<file path="src/rtl/naneye_config_tx.sv">
// naneye_config_tx: Manchester serializer for sensor configuration words on the bidirectional data pad.
// Latency: handshake in cycle t drives the start marker from cycle t+1; every half-bit is C_HALF_BIT_CYCLES cycles.
// Backpressure: TX_READY only in IDLE/WAIT (gated by ENABLE); WAIT holds the line low indefinitely.
// Optional feature macro: CONFIG_TX_PARITY_EN appends a Manchester-encoded odd-parity bit to every word.
module naneye_config_tx #(
    parameter int C_HALF_BIT_CYCLES = 9,
    parameter int C_HB_CNT_W        = 5,
    parameter int C_WORD_W          = 16,
    parameter int C_GAP_HALF_BITS   = 4,
    parameter int C_END_HALF_BITS   = 40,
    parameter int C_HB_IDX_W        = 8
) (
    input  logic                SCLOCK,
    input  logic                RESET,
    input  logic                ENABLE,
    input  logic [C_WORD_W-1:0] TX_DATA,
    input  logic                TX_VALID,
    input  logic                TX_LAST,
    output logic                TX_READY,
    output logic                SDATA_OUT,
    output logic                SDATA_OE,
    output logic                BUSY,
    output logic                DONE
);

`ifdef CONFIG_TX_PARITY_EN
    localparam int C_SH_W = C_WORD_W + 1;
`else
    localparam int C_SH_W = C_WORD_W;
`endif
    localparam int C_DATA_HB = 2 * C_SH_W;

    localparam logic [2:0] S_IDLE  = 3'd0;
    localparam logic [2:0] S_START = 3'd1;
    localparam logic [2:0] S_DATA  = 3'd2;
    localparam logic [2:0] S_GAP   = 3'd3;
    localparam logic [2:0] S_WAIT  = 3'd4;
    localparam logic [2:0] S_END   = 3'd5;

    localparam logic [C_HB_CNT_W-1:0] C_CNT_LAST   = C_HB_CNT_W'(C_HALF_BIT_CYCLES - 1);
    localparam logic [C_HB_IDX_W-1:0] C_IDX_START  = C_HB_IDX_W'(1);
    localparam logic [C_HB_IDX_W-1:0] C_IDX_DATA   = C_HB_IDX_W'(C_DATA_HB - 1);
    localparam logic [C_HB_IDX_W-1:0] C_IDX_GAP    = C_HB_IDX_W'(C_GAP_HALF_BITS - 1);
    localparam logic [C_HB_IDX_W-1:0] C_IDX_END    = C_HB_IDX_W'(C_END_HALF_BITS - 1);

    logic [2:0]            r_state;
    logic [C_HB_CNT_W-1:0] r_hb_cnt;
    logic [C_HB_IDX_W-1:0] r_hb_idx;
    logic [C_SH_W-1:0]     r_shift;
    logic                  r_last;
    logic                  r_sdata_out;
    logic                  r_sdata_oe;
    logic                  r_busy;
    logic                  r_done;

    logic [2:0]            w_nxt_state;
    logic [C_HB_CNT_W-1:0] w_nxt_cnt;
    logic [C_HB_IDX_W-1:0] w_nxt_idx;
    logic [C_SH_W-1:0]     w_nxt_shift;
    logic                  w_nxt_last;
    logic                  w_nxt_out;
    logic                  w_nxt_done;
    logic                  w_hb_wrap;
    logic                  w_handshake;
    logic [C_SH_W-1:0]     w_load;

    // Parity bit rides in the LSB of the shift register so it goes out right after the data bits.
`ifdef CONFIG_TX_PARITY_EN
    assign w_load = {TX_DATA, ~(^TX_DATA)};
`else
    assign w_load = TX_DATA;
`endif

    // Ready is combinational on state/ENABLE; RESET also gates it so it reads 0 while reset is held.
    assign TX_READY    = RESET && ENABLE && ((r_state == S_IDLE) || (r_state == S_WAIT));
    assign w_handshake = TX_VALID && TX_READY;
    assign w_hb_wrap   = (r_hb_cnt == C_CNT_LAST);

    // Next-state, half-bit counters and shift register; ENABLE low collapses everything to IDLE.
    always_comb begin
        w_nxt_state = r_state;
        w_nxt_cnt   = w_hb_wrap ? '0 : r_hb_cnt + C_HB_CNT_W'(1);
        w_nxt_idx   = w_hb_wrap ? r_hb_idx + C_HB_IDX_W'(1) : r_hb_idx;
        w_nxt_shift = r_shift;
        w_nxt_last  = r_last;
        case (r_state)
            S_IDLE, S_WAIT: begin
                if (w_handshake) begin
                    w_nxt_state = S_START;
                    w_nxt_shift = w_load;
                    w_nxt_last  = TX_LAST;
                end
            end
            S_START: begin
                if (w_hb_wrap && (r_hb_idx == C_IDX_START)) w_nxt_state = S_DATA;
            end
            S_DATA: begin
                // Advance to the next bit after its second half-bit.
                if (w_hb_wrap && r_hb_idx[0]) w_nxt_shift = {r_shift[C_SH_W-2:0], 1'b0};
                if (w_hb_wrap && (r_hb_idx == C_IDX_DATA)) w_nxt_state = r_last ? S_END : S_GAP;
            end
            S_GAP: begin
                if (w_hb_wrap && (r_hb_idx == C_IDX_GAP)) w_nxt_state = S_WAIT;
            end
            S_END: begin
                if (w_hb_wrap && (r_hb_idx == C_IDX_END)) w_nxt_state = S_IDLE;
            end
            default: w_nxt_state = S_IDLE;
        endcase
        if (!ENABLE) begin
            w_nxt_state = S_IDLE;
            w_nxt_shift = '0;
            w_nxt_last  = 1'b0;
        end
        // Counters restart on every state entry and stay parked in the untimed states.
        if ((w_nxt_state != r_state) || (w_nxt_state == S_IDLE) || (w_nxt_state == S_WAIT)) begin
            w_nxt_cnt = '0;
            w_nxt_idx = '0;
        end
    end

    // Line value for the cycle being entered, so the registered output lines up with the state.
    always_comb begin
        w_nxt_out = 1'b0;
        case (w_nxt_state)
            S_START: w_nxt_out = 1'b1;
            S_DATA:  w_nxt_out = w_nxt_idx[0] ? w_nxt_shift[C_SH_W-1] : ~w_nxt_shift[C_SH_W-1];
            default: w_nxt_out = 1'b0;
        endcase
    end

    assign w_nxt_done = ENABLE && (r_state == S_END) && (w_nxt_state == S_IDLE);

    // State and registered pad outputs.
    always_ff @(posedge SCLOCK) begin
        if (!RESET) begin
            r_state     <= S_IDLE;
            r_hb_cnt    <= '0;
            r_hb_idx    <= '0;
            r_shift     <= '0;
            r_last      <= 1'b0;
            r_sdata_out <= 1'b0;
            r_sdata_oe  <= 1'b0;
            r_busy      <= 1'b0;
            r_done      <= 1'b0;
        end else begin
            r_state     <= w_nxt_state;
            r_hb_cnt    <= w_nxt_cnt;
            r_hb_idx    <= w_nxt_idx;
            r_shift     <= w_nxt_shift;
            r_last      <= w_nxt_last;
            r_sdata_out <= w_nxt_out;
            r_sdata_oe  <= (w_nxt_state != S_IDLE);
            r_busy      <= (w_nxt_state != S_IDLE);
            r_done      <= w_nxt_done;
        end
    end

    assign SDATA_OUT = r_sdata_out;
    assign SDATA_OE  = r_sdata_oe;
    assign BUSY      = r_busy;
    assign DONE      = r_done;

endmodule
</file>
<file path="config.mk">
export PLATFORM = ihp-sg13g2
export DESIGN_NAME = naneye_config_tx
export DESIGN_NICKNAME = d
export VERILOG_FILES = /design/src/rtl/naneye_config_tx.sv
export SDC_FILE = /design/constraint.sdc
export NUM_CORES = 1
export LEC_CHECK = 0
export BUFFER_PORTS_ARGS = -buffer_cell sg13g2_buf_2
export CAP_MARGIN = 20
export CORE_MARGIN = 20
export CORE_UTILIZATION = 45
export CTS_CLUSTER_DIAMETER = 120
export DETAILED_ROUTE_END_ITERATION = 10
export PLACE_DENSITY_LB_ADDON = 0.3
export SLEW_MARGIN = 20
export SYNTH_ARGS = -nofsm -noshare
export SYNTH_HDL_FRONTEND = slang
export SYNTH_SLANG_ARGS = --single-unit
</file>
<file path="constraint.sdc">
create_clock -name SCLOCK -period 2 [get_ports SCLOCK]
set_input_delay 0.1 -clock SCLOCK [delete_from_list [all_inputs] [get_ports SCLOCK]]
set_output_delay 0.1 -clock SCLOCK [all_outputs]
set_load 0.1 [all_outputs]
</file>
# == Word level (Yosys, flattened, before mapping) ==
# Index checks and enable logic that the tools add are counted.
# Widths: inputs -> output; s select.
# word_totals
register_bits,36
latch_bits,0
mem_bits_rw,0
mem_bits_ro,0
in_bits,21
output_inout_bits,5
wordCells,69
n_memories,0
# op_classes
add_sub_neg,2
mul,0
n_div,0
order_cmp,0
n_eq_ne,16
shifts,0
n_mux,16
bitwise_logic,2
n_reduce_logical,23
# op_table
cell,count
$mux 16,3
$pmux 16 s2,1
$mux 3,7
$pmux 3 s5,1
$logic_and 1x1->1,10
$eq 3x2->1 const B,3
$eq 3x3->1 const B,3
$add 8x1->8 const B,1
$eq 8x1->1 const B,1
$eq 8x2->1 const B,1
$eq 8x5->1 const B,1
$eq 8x6->1 const B,1
$eq 3x1->1 const B,2
$logic_not 3->1,2
$add 5x1->5 const B,1
$eq 5x4->1 const B,1
$ne 2x2->1 const B,2
$reduce_and 2->1,2
$reduce_or 2->1,2
$logic_or 1x1->1,3
$mux 1,3
$ne 3x3->1,1
$reduce_and 3->1,1
$reduce_bool 3->1,1
other kinds (4),5

# == Depth between registers and ports, before layout ==
# Gate-level depths: netlist of the first run.
# logic_depth
ltp_word,13
mapped_depth,8

# == Worst setup path before layout of the first run ==
# Ideal clock, no wire load.
# synth_timing
path_type,reg2out
startpoint,register r_state[0]
endpoint,output TX_READY
arrival_ns,1.265
required_ns,1.900
slack_ns,0.635
path_stages_with_launch,3
n_path_buf,1
cell_sequence,dfrbpq_1 > buf_1 > nor3_1
# synth_between
elab_chain_cells,3
word_cells_on_any_way,4
classes_between,1 x eq/ne; 3 x reduce/logical
# synth_rtl
element,line,source
start: declaration,46,logic [2:0] r_state;
start signal: assignment,147,r_state <= w_nxt_state;
$eq 3x3->1 or $logic_not 3->1 (tied branches),75,assign TX_READY = RESET && ENABLE && ((r_state == S_IDLE) || (r_state == S_WAIT));
$logic_or 1x1->1 *,75,
$logic_and 1x1->1 *,75,
end: declaration,19,"output logic TX_READY,"
# Every way passes the cells marked *; elsewhere a longest branch is shown, timed or not.

# == Worst setup path in the final report of the first run ==
# layout_timing
startpoint,register r_hb_cnt[0]
endpoint,register r_hb_idx[2]
# layout_between
elab_chain_cells,9
word_cells_on_any_way,17
classes_between,3 x eq/ne; 6 x mux; 8 x reduce/logical
# layout_rtl
element,line,source
start: declaration,47,logic [C_HB_CNT_W-1:0] r_hb_cnt;
start signal: assignment,148,r_hb_cnt <= w_nxt_cnt;
$eq 5x4->1 *,77,assign w_hb_wrap = (r_hb_cnt == C_CNT_LAST);
"$logic_and 1x1->1, on equally long branches",n/a,
"$mux 3, on equally long branches",n/a,
$pmux 3 s5,86,case (r_state)
$mux 3,110,if (!ENABLE) begin
$ne 3x3->1 or $logic_not 3->1 (tied branches),116,if ((w_nxt_state != r_state) || (w_nxt_state == S_IDLE) || (w_nxt_state == S_WAIT)) begin
$logic_or 1x1->1 (2 in a row),116,
$reduce_or 2->1 (no source line),n/a,
end signal: assignment,149,r_hb_idx <= w_nxt_idx;
end: declaration,48,logic [C_HB_IDX_W-1:0] r_hb_idx;
# Marked as above.
# A chain may end at the register's enable or synchronous reset.

==> impl_results.md, run 1 <==
* Outcome: complete, no violations
* Clock H-tree levels at 3
* Nets@finish at slightly below 300
* Post-layout minimum cycle time at roughly 1.6 ns
* Die boundary height at 126 um
* CP Data Required Time at roughly 2.1 ns
* Static leakage power at 0.186 uW
* DRC violations left at 0
* Clock network latency to the later pin of the worst-skew pair at between 0.2 and 0.25 ns
* Post-cts sizing count at 0
* Most used standard cell by instance count after synthesis: sg13g2_dfrbpq_1
* Cell taking the most area after synthesis: sg13g2_dfrbpq_1
* Relative slew slack at 87.3%
* Endpoints failing hold at 0
* Post-synthesis cell type count at 28
* Hold-fix buffers at CTS at 0
* Standard-cell row count at 21
* Number of buffers inserted during clock tree synthesis at 9
* TAP cells at 0
* HPWL Detailed at about 4.2 mm
* Unrepaired setup endpoints after global routing: no
* Pin count of the biggest net entering global routing at 9
* Count of input and output buffers at 25
* Ranking of synthesized cells by area: sg13g2_dfrbpq_1 53%, sg13g2_a21oi_1 6.0%, sg13g2_nand2_1 4.8%, sg13g2_a22oi_1 4.6%, sg13g2_nor2_1 3.5%
* Crit Path Category: reg -> reg
* Average wire per cell in the routed design at between 15 and 20 um
* Top-Level Pins at 26
* Number of global-route vias before repair at about 1600
* Routed wl Metal4 at about 23 um
* Chip width at ~130 um
* Per-instance average area after synthesis at about 17 sq um
* Number of slew-limit violations in the final report at 0
* DRT Metal2 WL at 2.97 mm
* Total of warnings raised by yosys at 1
* Worst path arrival time at between 1.5 and 2 ns
* Total core area at roughly 6800 sq um
* Sequential area share after synthesis at a little over half
* Pre-Repair DR Iteration Count at 4
* Root buffer cell: sg13g2_buf_4
* Congestion Overflow GR at 0
* Routed vias at approximately 1500
* Worst Reg-to-Reg Cells at 8
* GRT Util Overall at 4.99%
* TritonCTS sink count at 36
* Die footprint at between 15000 and 20000 sq um
* Number of max-fanout violations in the final report at 0
* Path category of the worst min-delay check: in -> reg
* Synthesized cell area at 3310 sq um
* Vias per std cell at 5.38
* Synth top area share at 53.2%
* Most used standard cells in the synthesized netlist: 36 x sg13g2_dfrbpq_1, 22 x sg13g2_a21oi_1, 22 x sg13g2_nand2_1
* Maximum buffer depth of the clock tree at 2
* Metal3 wire length at 2.38 mm
* Flop and latch count out of synthesis at 36
* Pwr Total at 1370 uW
* Final instance area at 3960 sq um
* # diodes at 0
* Flip-flop cell with the highest count after synthesis: sg13g2_dfrbpq_1
* Layout cell share with drive strength beyond 1 at between 10 and 15%
* First-pass GRT wire length at 8.87 mm
* Slew of the pin with the lowest slew margin at approximately 0.32 ns
* Post-CTS repair timing setup buffer count at 0
* Starting DRT DRC Count at 74
* Antenna violations before repair at 0
* Number of instances on the worst hold path at 3
* Synthesized netlist cell count at a little under 200
* Largest clock skew in the final design at ~0.0036 ns
* Ratio of total power to cell area at 346 nW/um^2
* Worst setup slack after layout at between 0.4 and 0.5 ns
* Final setup vio count at 0
* Fraction of the cycle the final worst path needs at 77.7%
* Critical Path Fanout Max at 8
* Placed Instance Area at 3810 sq um
* Worst setup slack before clock tree synthesis at 0.439 ns
* Initial core utilization at 48.9%
* Total negative slack at 0 ns
* Count of nets left with antenna violations after detail routing at 0
* Maximum Capacitance Violations at 0
* CP endpoint kind: flop
* Startpoint type of the worst setup path: flop
* CTS tree: built
* IR Drop Worst-Case VDD at about 1.9 mV
* Area overhead of the layout relative to synthesis at 19.5%
* Achievable clock frequency at 644 MHz
* Final GP Congestion at between 0.4 and 0.5
* Final wirelength at 5.38 mm
* Finished Core Util at 58.4%
* Worst-path clk slew at approximately 0.04 ns
[critical path, cell delays in order, from the launching register on]
cell and delay (ns):
sg13g2_dfrbpq_1 0.24, sg13g2_nor2b_1 0.09, sg13g2_and4_1 0.12, sg13g2_buf_1 0.14, sg13g2_a21oi_1 0.12, sg13g2_mux2_1 0.13, sg13g2_nand4_1 0.28, sg13g2_buf_1 0.21
sg13g2_nor2_1 0.08
[registers in the layout, summed over array words and instances, names as in the netlist]
signal and count:
SDATA_OUT 1, DONE 1, r_hb_idx 8, r_hb_cnt 5, r_state 3, BUSY 1, r_last 1, r_shift 16
[kinds of logic after synthesis]
| family | count (synthesis) | synth area share (%) |
|---|---|---|
| flops | 36 | 53.2 |
| buf+inv | 15 | 3.01 |
| simple gates | 87 | 23.9 |
| compound gates | 45 | 13.5 |
| mux | 1 | 0.547 |
| xor+xnor | 13 | 5.69 |
| other cells | 1 | 0.219 |
[through the flow]
| stage | std cells | hold WS (ns) |
|---|---|---|
| final | 273 | 0.0396 |
| after global routing | 273 | 0.0200 |
| after CTS | 273 | 0.0351 |
| after detailed placement | 260 | 0.272 |
| after global placement | 260 | 0.269 |
| after floorplan | 233 | 0.184 |
[worst paths after layout]
check	from	endpoint	slack [ns]
setup / recovery	r_hb_cnt[0]	r_hb_idx[2]	0.45
setup reg to reg	r_hb_cnt[0]	r_hb_idx[2]	0.45
hold / removal	TX_LAST	r_last	0.04
hold reg to reg	r_shift[8]	r_shift[8]	0.30
[per-layer routing]
layer | up-vias | GRT usage, % | part of all wire (%)
Metal3 | 11 | 7.77 | 44
Metal1 | 827 | - | -
Metal2 | 632 | 12.8 | 55
Metal4 | 0 | 0 | 0.43
Metal5 | - | 0 | 0
[layout make-up]
cell class	instances	area [sq um]
Tie cell	36	261
Multi-Input combinational cell	146	1440
Clock inverter	4	21.8
Inverter	5	27.2
Fill cell	396	2820
Timing Repair Buffer	37	314
Clock buffer	9	131
Sequential cell	36	1760
[report_power, final]
| part | internal (uW) | switching (uW) |
|---|---|---|
| clock network | 171 | 163 |
| logic | 19.6 | 36.9 |
| registers | 980 | 2.34 |
[cell usage in the layout, fill, tap and decap left out, types with 3 or more instances in the layout]
master,count
sg13g2_a22oi_1,14
sg13g2_nor3_1,3
sg13g2_nor2_1,16
sg13g2_nand4_1,4
sg13g2_nor4_1,3
sg13g2_buf_1,12
sg13g2_nand2b_1,3
sg13g2_nor2b_1,8
sg13g2_buf_2,25
sg13g2_dfrbpq_1,36
sg13g2_nand3_1,7
sg13g2_inv_1,9
sg13g2_nand2_1,22
sg13g2_buf_4,9
sg13g2_xnor2_1,7
sg13g2_a21oi_1,22
sg13g2_tiehi,36
sg13g2_and2_1,7
sg13g2_and4_1,5
sg13g2_xor2_1,6
sg13g2_o21ai_1,6
Power figures use the tool's default switching activity.
==> run 2, diff against run 1 <==
Clock period 2 ns to 1.3 ns, I/O delays scaled along.
==> impl_results.md, run 2 (synthesis results as in run 1) <==
* Slew of the pin with the lowest slew margin at 0.215 ns (was 0.317 ns)
* Number of flip-flops under the largest register name at 16 (unchanged)
* Hold path startpoint: RESET (was TX_LAST)
* Fraction of the cycle the final worst path needs at 98.8% (was 77.7%)
* Number of global-route vias before repair at 1704 (was 1570)
* Area overhead of the layout relative to synthesis at 31.9% (was 19.5%)
* Clock H-tree levels at 3 (unchanged)
* Count of input and output buffers at 25 (unchanged)
* Placed Instance Area at 4060 sq um (was 3810 sq um)
* Startpoint of the worst register-to-register path: r_hb_idx[7] (was r_hb_cnt[0])
* Maximum Capacitance Violations at 0 (unchanged)
* Pre-Repair DR Iteration Count at 4 (unchanged)
* Number of standard cells in the layout, taps in and fillers out at 309 (was 273)
* TAP cells at 0 (unchanged)
* Hold-fix buffers at CTS at 0 (unchanged)
* TritonCTS sink count at 36 (unchanged)
* CTS tree: built (unchanged)
* Routed wl Metal4 at 92 um (was 23 um)
* Root buffer cell: sg13g2_buf_4 (unchanged)
* IR Drop Worst-Case VDD at 4.43 mV (was 1.94 mV)
* Count of nets left with antenna violations after detail routing at 0 (unchanged)
* Starting DRT DRC Count at 48 (was 74)
* Final setup vio count at 0 (unchanged)
* Post-layout minimum cycle time at 1.28 ns (was 1.55 ns)
* Number of max-fanout violations in the final report at 0 (unchanged)
* Worst setup path startpoint: r_hb_idx[7] (was r_hb_cnt[0])
* DRT Metal2 WL at 3.19 mm (was 2.97 mm)
* Top library cells by usage in the layout, fill and taps aside: 37 x sg13g2_buf_1, 36 x sg13g2_tiehi, 34 x sg13g2_buf_2, 32 x sg13g2_dfrbpq_1, 22 x sg13g2_nand2_1 (was 36 x sg13g2_dfrbpq_1, 36 x sg13g2_tiehi, 25 x sg13g2_buf_2, 22 x sg13g2_nand2_1, 22 x sg13g2_a21oi_1)
* Average wire per cell in the routed design at 18.9 um (was 19.7 um)
* Standard-cell row count at 21 (unchanged)
* CP endpoint kind: flop (unchanged)
* Achievable clock frequency at 779 MHz (was 644 MHz)
* Ratio of total power to cell area at 487 nW/um^2 (was 346 nW/um^2)
* Vias per std cell at 5.24 (was 5.38)
* Largest clock skew in the final design at 0.00622 ns (was 0.00356 ns)
* Final wirelength at 5.84 mm (was 5.38 mm)
* Outcome: complete, no violations (unchanged)
* Chip width at 126 um (unchanged)
* Die footprint at 15800 sq um (unchanged)
* Hold Slack at 0.0198 ns (was 0.0396 ns)
* Pin count of the biggest net entering global routing at 9 (unchanged)
* Endpoints failing hold at 0 (unchanged)
* Top-Level Pins at 26 (unchanged)
* HPWL Detailed at 4.33 mm (was 4.19 mm)
* Die boundary height at 126 um (unchanged)
* Clock network latency to the later pin of the worst-skew pair at 0.22 ns (about the same)
* Routed vias at 1620 (was 1470)
* Static leakage power at 0.170 uW (was 0.186 uW)
* Unrepaired setup endpoints after global routing: yes (was no)
* Maximum buffer depth of the clock tree at 2 (unchanged)
* Worst-path clk slew at 0.04 ns (about the same)
* Number of slew-limit violations in the final report at 0 (unchanged)
* Final GP Congestion at 0.483 (was 0.489)
* Layout cell share with drive strength beyond 1 at 23.0% (was 13.9%)
* Critical Path Fanout Max at 5 (was 8)
* Initial core utilization at 48.9% (unchanged)
* Path category of the worst min-delay check: in -> reg (unchanged)
* Nets@finish at 328 (was 292)
* First-pass GRT wire length at 9.45 mm (was 8.87 mm)
* Congestion Overflow GR at 0 (unchanged)
* Antenna violations before repair at 0 (unchanged)
* DRC violations left at 0 (unchanged)
* Final instance area at 4370 sq um (was 3960 sq um)
* Relative slew slack at 91.4% (was 87.3%)
* Startpoint type of the worst setup path: flop (unchanged)
* Most frequent standard cell in the layout excluding fill and tap cells: sg13g2_buf_1
* Number of buffers inserted during clock tree synthesis at 9 (unchanged)
* # diodes at 0 (unchanged)
* Crit Path Category: reg -> reg (unchanged)
* Register with the most flip-flops: r_shift (unchanged)
* Total core area at 6780 sq um (unchanged)
* Largest registers: r_shift: 16 flops, r_hb_idx: 8 flops, r_hb_cnt: 5 flops (unchanged)
* Worst path arrival time at 1.37 ns (was 1.65 ns)
* GRT Util Overall at 5.29% (was 4.99%)
* Cell count after placement at 290 (was 260)
* Metal3 wire length at 2.56 mm (was 2.38 mm)
* CP Data Required Time at 1.38 ns (was 2.10 ns)
## run 2: cell count changes in the layout (fill, tap and decap cells not counted), moves of 4 or more
cell and change:
sg13g2_nor2_1 -9, sg13g2_buf_1 +25, sg13g2_dfrbpq_2 +4, sg13g2_buf_2 +9
sg13g2_nor2_2 +9, sg13g2_dfrbpq_1 -4
## run 2: stage by stage
step | total power [uW] | TNS [ns] | setup slack (ns) | util [%]
final | 2130 | 0 | 0.0158 | 64.4
after CTS | 2140 | 0 | 0.00577 | 62.4
after global routing | 2200 | -0.819 | -0.0887 | 64.4
after global placement | 1620 | 0 | 0.0291 | 59.9
after detailed placement | 1620 | -0.0193 | -0.0100 | 59.9
after floorplan | 1580 | -0.0584 | -0.0584 | -
## run 2: repair_timing
| action | 4_1_cts | 5_1_grt |
|---|---|---|
| resized for setup | 2 | 26 |
| setup buffers | 0 | 6 |
| endpoints found under the setup margin | 12 | 25 |
| pin swaps | 3 | 22 |
| cloned | 0 | 0 |
| endpoints found under the hold margin | 0 | 0 |
## run 2: cell type report
| class | instances | area, sq um |
|---|---|---|
| clock buffer | 9 | 131 |
| clock inverter | 4 | 21.8 |
| fill | 361 | 2410 |
| inverter | 5 | 27.2 |
| multi-input combinational | 146 | 1530 |
| sequential | 36 | 1770 |
| tie | 36 | 261 |
| timing repair buffer | 73 | 624 |
## run 2: final timing paths
check	end	slack, ns	cells after the start
setup / recovery	r_hb_cnt[3]	0.02	9
hold reg to reg	r_shift[14]	0.30	2
setup reg to reg	r_hb_cnt[3]	0.02	9
hold / removal	BUSY	0.02	3
## run 2: routing by layer
metal   track usage [%]  vias up  share of wire (%)
Metal5                0        -                  0
Metal4                0        0                1.6
Metal3             8.65       25                 44
Metal2             13.0      692                 55
Metal1                -      903                  -
## run 2: where the power goes
group / total (uW) / switching, uW / internal (uW)
Combinational: 94.7 / 59.6 / 35.0
Clock: 523 / 260 / 263
Sequential: 1510 / 3.60 / 1510
## run 2: critical path, stage by stage (launching register included)
cell             delay, ns
sg13g2_dfrbpq_2       0.19
sg13g2_buf_2          0.08
sg13g2_nor4_2         0.16
sg13g2_and4_1         0.19
sg13g2_a21oi_2        0.07
sg13g2_nand4_1        0.06
sg13g2_nand4_1        0.10
sg13g2_buf_2          0.13
sg13g2_buf_1          0.08
sg13g2_nor4_2         0.08
==> run 3, diff against run 2 <==
Settings changed: GPL_ROUTABILITY_DRIVEN from default to 0, SETUP_SLACK_MARGIN from default to 0.4.
==> impl_results.md, run 3 (synthesis results as in run 1) <==
* Crit Path Category: reg -> reg (unchanged)
* Congestion Overflow GR at 0 (unchanged)
* Failing checks: negative setup slack
* Ratio of total power to cell area at 464 nW/um^2 (was 487 nW/um^2)
* Static leakage power at 0.160 uW (was 0.170 uW)
* Largest clock skew in the final design at 0.0109 ns (was 0.00622 ns)
* Standard cell with the maximum stage delay on the critical path: sg13g2_and4_2 (was sg13g2_dfrbpq_2)
* Final wirelength at 6.58 mm (was 5.84 mm)
* Pin count of the biggest net entering global routing at 9 (unchanged)
* Fraction of the cycle the final worst path needs at 100% (was 98.8%)
* Die footprint at 15800 sq um (unchanged)
* IR Drop Worst-Case VDD at 7.21 mV (was 4.43 mV)
* Clock network latency to the later pin of the worst-skew pair at 0.22 ns (about the same)
* Average wire per cell in the routed design at 20.4 um (was 18.9 um)
* TritonCTS sink count at 36 (unchanged)
* CP Data Required Time at 1.41 ns (was 1.38 ns)
* Area overhead of the layout relative to synthesis at 41.8% (was 31.9%)
* Total core area at 6780 sq um (unchanged)
* Initial core utilization at 48.9% (unchanged)
* Maximum Capacitance Violations at 0 (unchanged)
* GRT Util Overall at 5.64% (was 5.29%)
* Vias per std cell at 5.38 (was 5.24)
* Layout cell share with drive strength beyond 1 at 27.2% (was 23.0%)
* Nets@finish at 339 (was 328)
* Number of max-fanout violations in the final report at 0 (unchanged)
* Starting DRT DRC Count at 52 (was 48)
* Antenna violations before repair at 0 (unchanged)
* Outcome: finished with violations (was complete, no violations)
* CP endpoint kind: flop (unchanged)
* Count of nets left with antenna violations after detail routing at 0 (unchanged)
* HPWL Detailed at 4.41 mm (was 4.33 mm)
* Worst-path clk slew at 0.05 ns (was 0.04 ns)
* Routed vias at 1737 (was 1620)
* Number of flip-flops under the largest register name at 16 (unchanged)
* Series of cell instances along the critical path: nor2b_2 -> and4_2 -> a21o_1 -> nand4_1 -> nand4_1 -> xnor2_1 -> a21o_1 (was buf_2 -> nor4_2 -> and4_1 -> a21oi_2 -> nand4_1 -> nand4_1 -> buf_2 -> buf_1 -> nor4_2)
* Root buffer cell: sg13g2_buf_4 (unchanged)
* Chip width at 126 um (unchanged)
* Largest registers: r_shift: 16 flops, r_hb_idx: 8 flops, r_hb_cnt: 5 flops (unchanged)
* Number of slew-limit violations in the final report at 0 (unchanged)
* # diodes at 0 (unchanged)
* TAP cells at 0 (unchanged)
* Top library cells by usage in the layout, fill and taps aside: 42 x sg13g2_buf_1, 36 x sg13g2_tiehi, 31 x sg13g2_buf_2, 30 x sg13g2_dfrbpq_1, 21 x sg13g2_nand2_1 (was 37 x sg13g2_buf_1, 36 x sg13g2_tiehi, 34 x sg13g2_buf_2, 32 x sg13g2_dfrbpq_1, 22 x sg13g2_nand2_1)
* Buffers plus inverters on the worst setup path at 0 (was 3)
* Maximum buffer depth of the clock tree at 2 (unchanged)
* Cell count after placement at 278 (was 290)
* Slack of the worst reg-to-reg path at -0.005 ns (was 0.02 ns)
* Unrepaired setup endpoints after global routing: yes (unchanged)
* First-pass GRT wire length at 10.1 mm (was 9.45 mm)
* Clock H-tree levels at 3 (unchanged)
* Slew of the pin with the lowest slew margin at 0.223 ns (was 0.215 ns)
* Placed Instance Area at 3990 sq um (was 4060 sq um)
* Biggest cell delay along the critical path at 0.25 ns (was 0.19 ns)
* Path category of the worst min-delay check: in -> reg (unchanged)
* Worst path arrival time at 1.41 ns (was 1.37 ns)
* Standard-cell row count at 21 (unchanged)
* Critical Path Fanout Max at 6 (was 5)
* Worst setup slack after layout at -0.00505 ns (was 0.0158 ns)
* Pre-Repair DR Iteration Count at 4 (unchanged)
* Count of input and output buffers at 25 (unchanged)
* Relative slew slack at 91.1% (was 91.4%)
* DRC violations left at 0 (unchanged)
* CTS tree: built (unchanged)
* Number of standard cells in the layout, taps in and fillers out at 323 (was 309)
* Register with the most flip-flops: r_shift (unchanged)
* Cell family with most CP delay: simple AND/OR/NAND/NOR gates (unchanged)
* Most frequent standard cell in the layout excluding fill and tap cells: sg13g2_buf_1 (unchanged)
* Number of global-route vias before repair at 1748 (was 1704)
* Post-layout minimum cycle time at 1.31 ns (was 1.28 ns)
* Number of buffers inserted during clock tree synthesis at 9 (unchanged)
* Final instance area at 4700 sq um (was 4370 sq um)
* Final setup vio count at 1 (was 0)
* Endpoints failing hold at 0 (unchanged)
* Die boundary height at 126 um (unchanged)
* Achievable clock frequency at 766 MHz (was 779 MHz)
* Hold-fix buffers at CTS at 0 (unchanged)
* Startpoint type of the worst setup path: flop (unchanged)
* Top-Level Pins at 26 (unchanged)
run 3: cell types whose count changed in the layout (fill, tap and decap cells not counted), sizes merged:
cell	change
buf	+14
run 3: final timing paths:
check                                 start  cells past startpoint         end
worst min-delay path                TX_LAST                      3      r_last
worst min register to register   r_shift[4]                      2  r_shift[4]
worst max register to register  r_hb_cnt[3]                      7   SDATA_OUT
worst max-delay path            r_hb_cnt[3]                      7   SDATA_OUT
run 3: routing by layer:
layer   global-route usage, %  routed length, um  vias up
Metal1                      -                  -      931
Metal2                   15.3               3900      752
Metal3                   8.17               2490       54
Metal4                      0                194        0
Metal5                      0                  0        -
run 3: worst register-to-register path: cells and delay by family (launching register included):
family / cells / stage delay, ns
xor gates and xnor gates: 1 / 0.12
AOI/OAI and AO/OA: 2 / 0.27
DFF: 1 / 0.18
and+or+nand+nor: 4 / 0.64
run 3: repair_timing:
action,CTS,global route
gates resized for setup,35,20
setup buffers,21,8
gates cloned,0,0
endpoints found under the setup margin,37,37
pin swaps,24,24
run 3: area by class of cell:
class                      instances  area [sq um]
tie                               36           261
clock inverter                     4          21.8
clock buffer                      12           152
multi-input combinational        146          1570
fill                             321          2080
inverter                           5          27.2
timing repair buffer              84           898
sequential                        36          1770
run 3: report_power, final:
part | internal (uW) | switching (uW)
Clock | 289 | 267
Sequential | 1510 | 3.65
Combinational | 46.2 | 65.7
run 3: through the flow:
stage	util [%]	TNS (ns)	total power (uW)	setup slack (ns)	hold WS, ns
2_1_floorplan	-	-0.105	1580	-0.0551	0.149
3_3_place_gp	58.9	-0.00302	1620	-0.00302	0.235
3_5_place_dp	58.9	-0.0491	1620	-0.0336	0.247
4_1_cts	65.8	0	2180	0.0475	0.0158
5_1_grt	69.3	-0.190	2240	-0.0571	0.00431
6_report	69.3	-0.00505	2180	-0.00505	0.0258
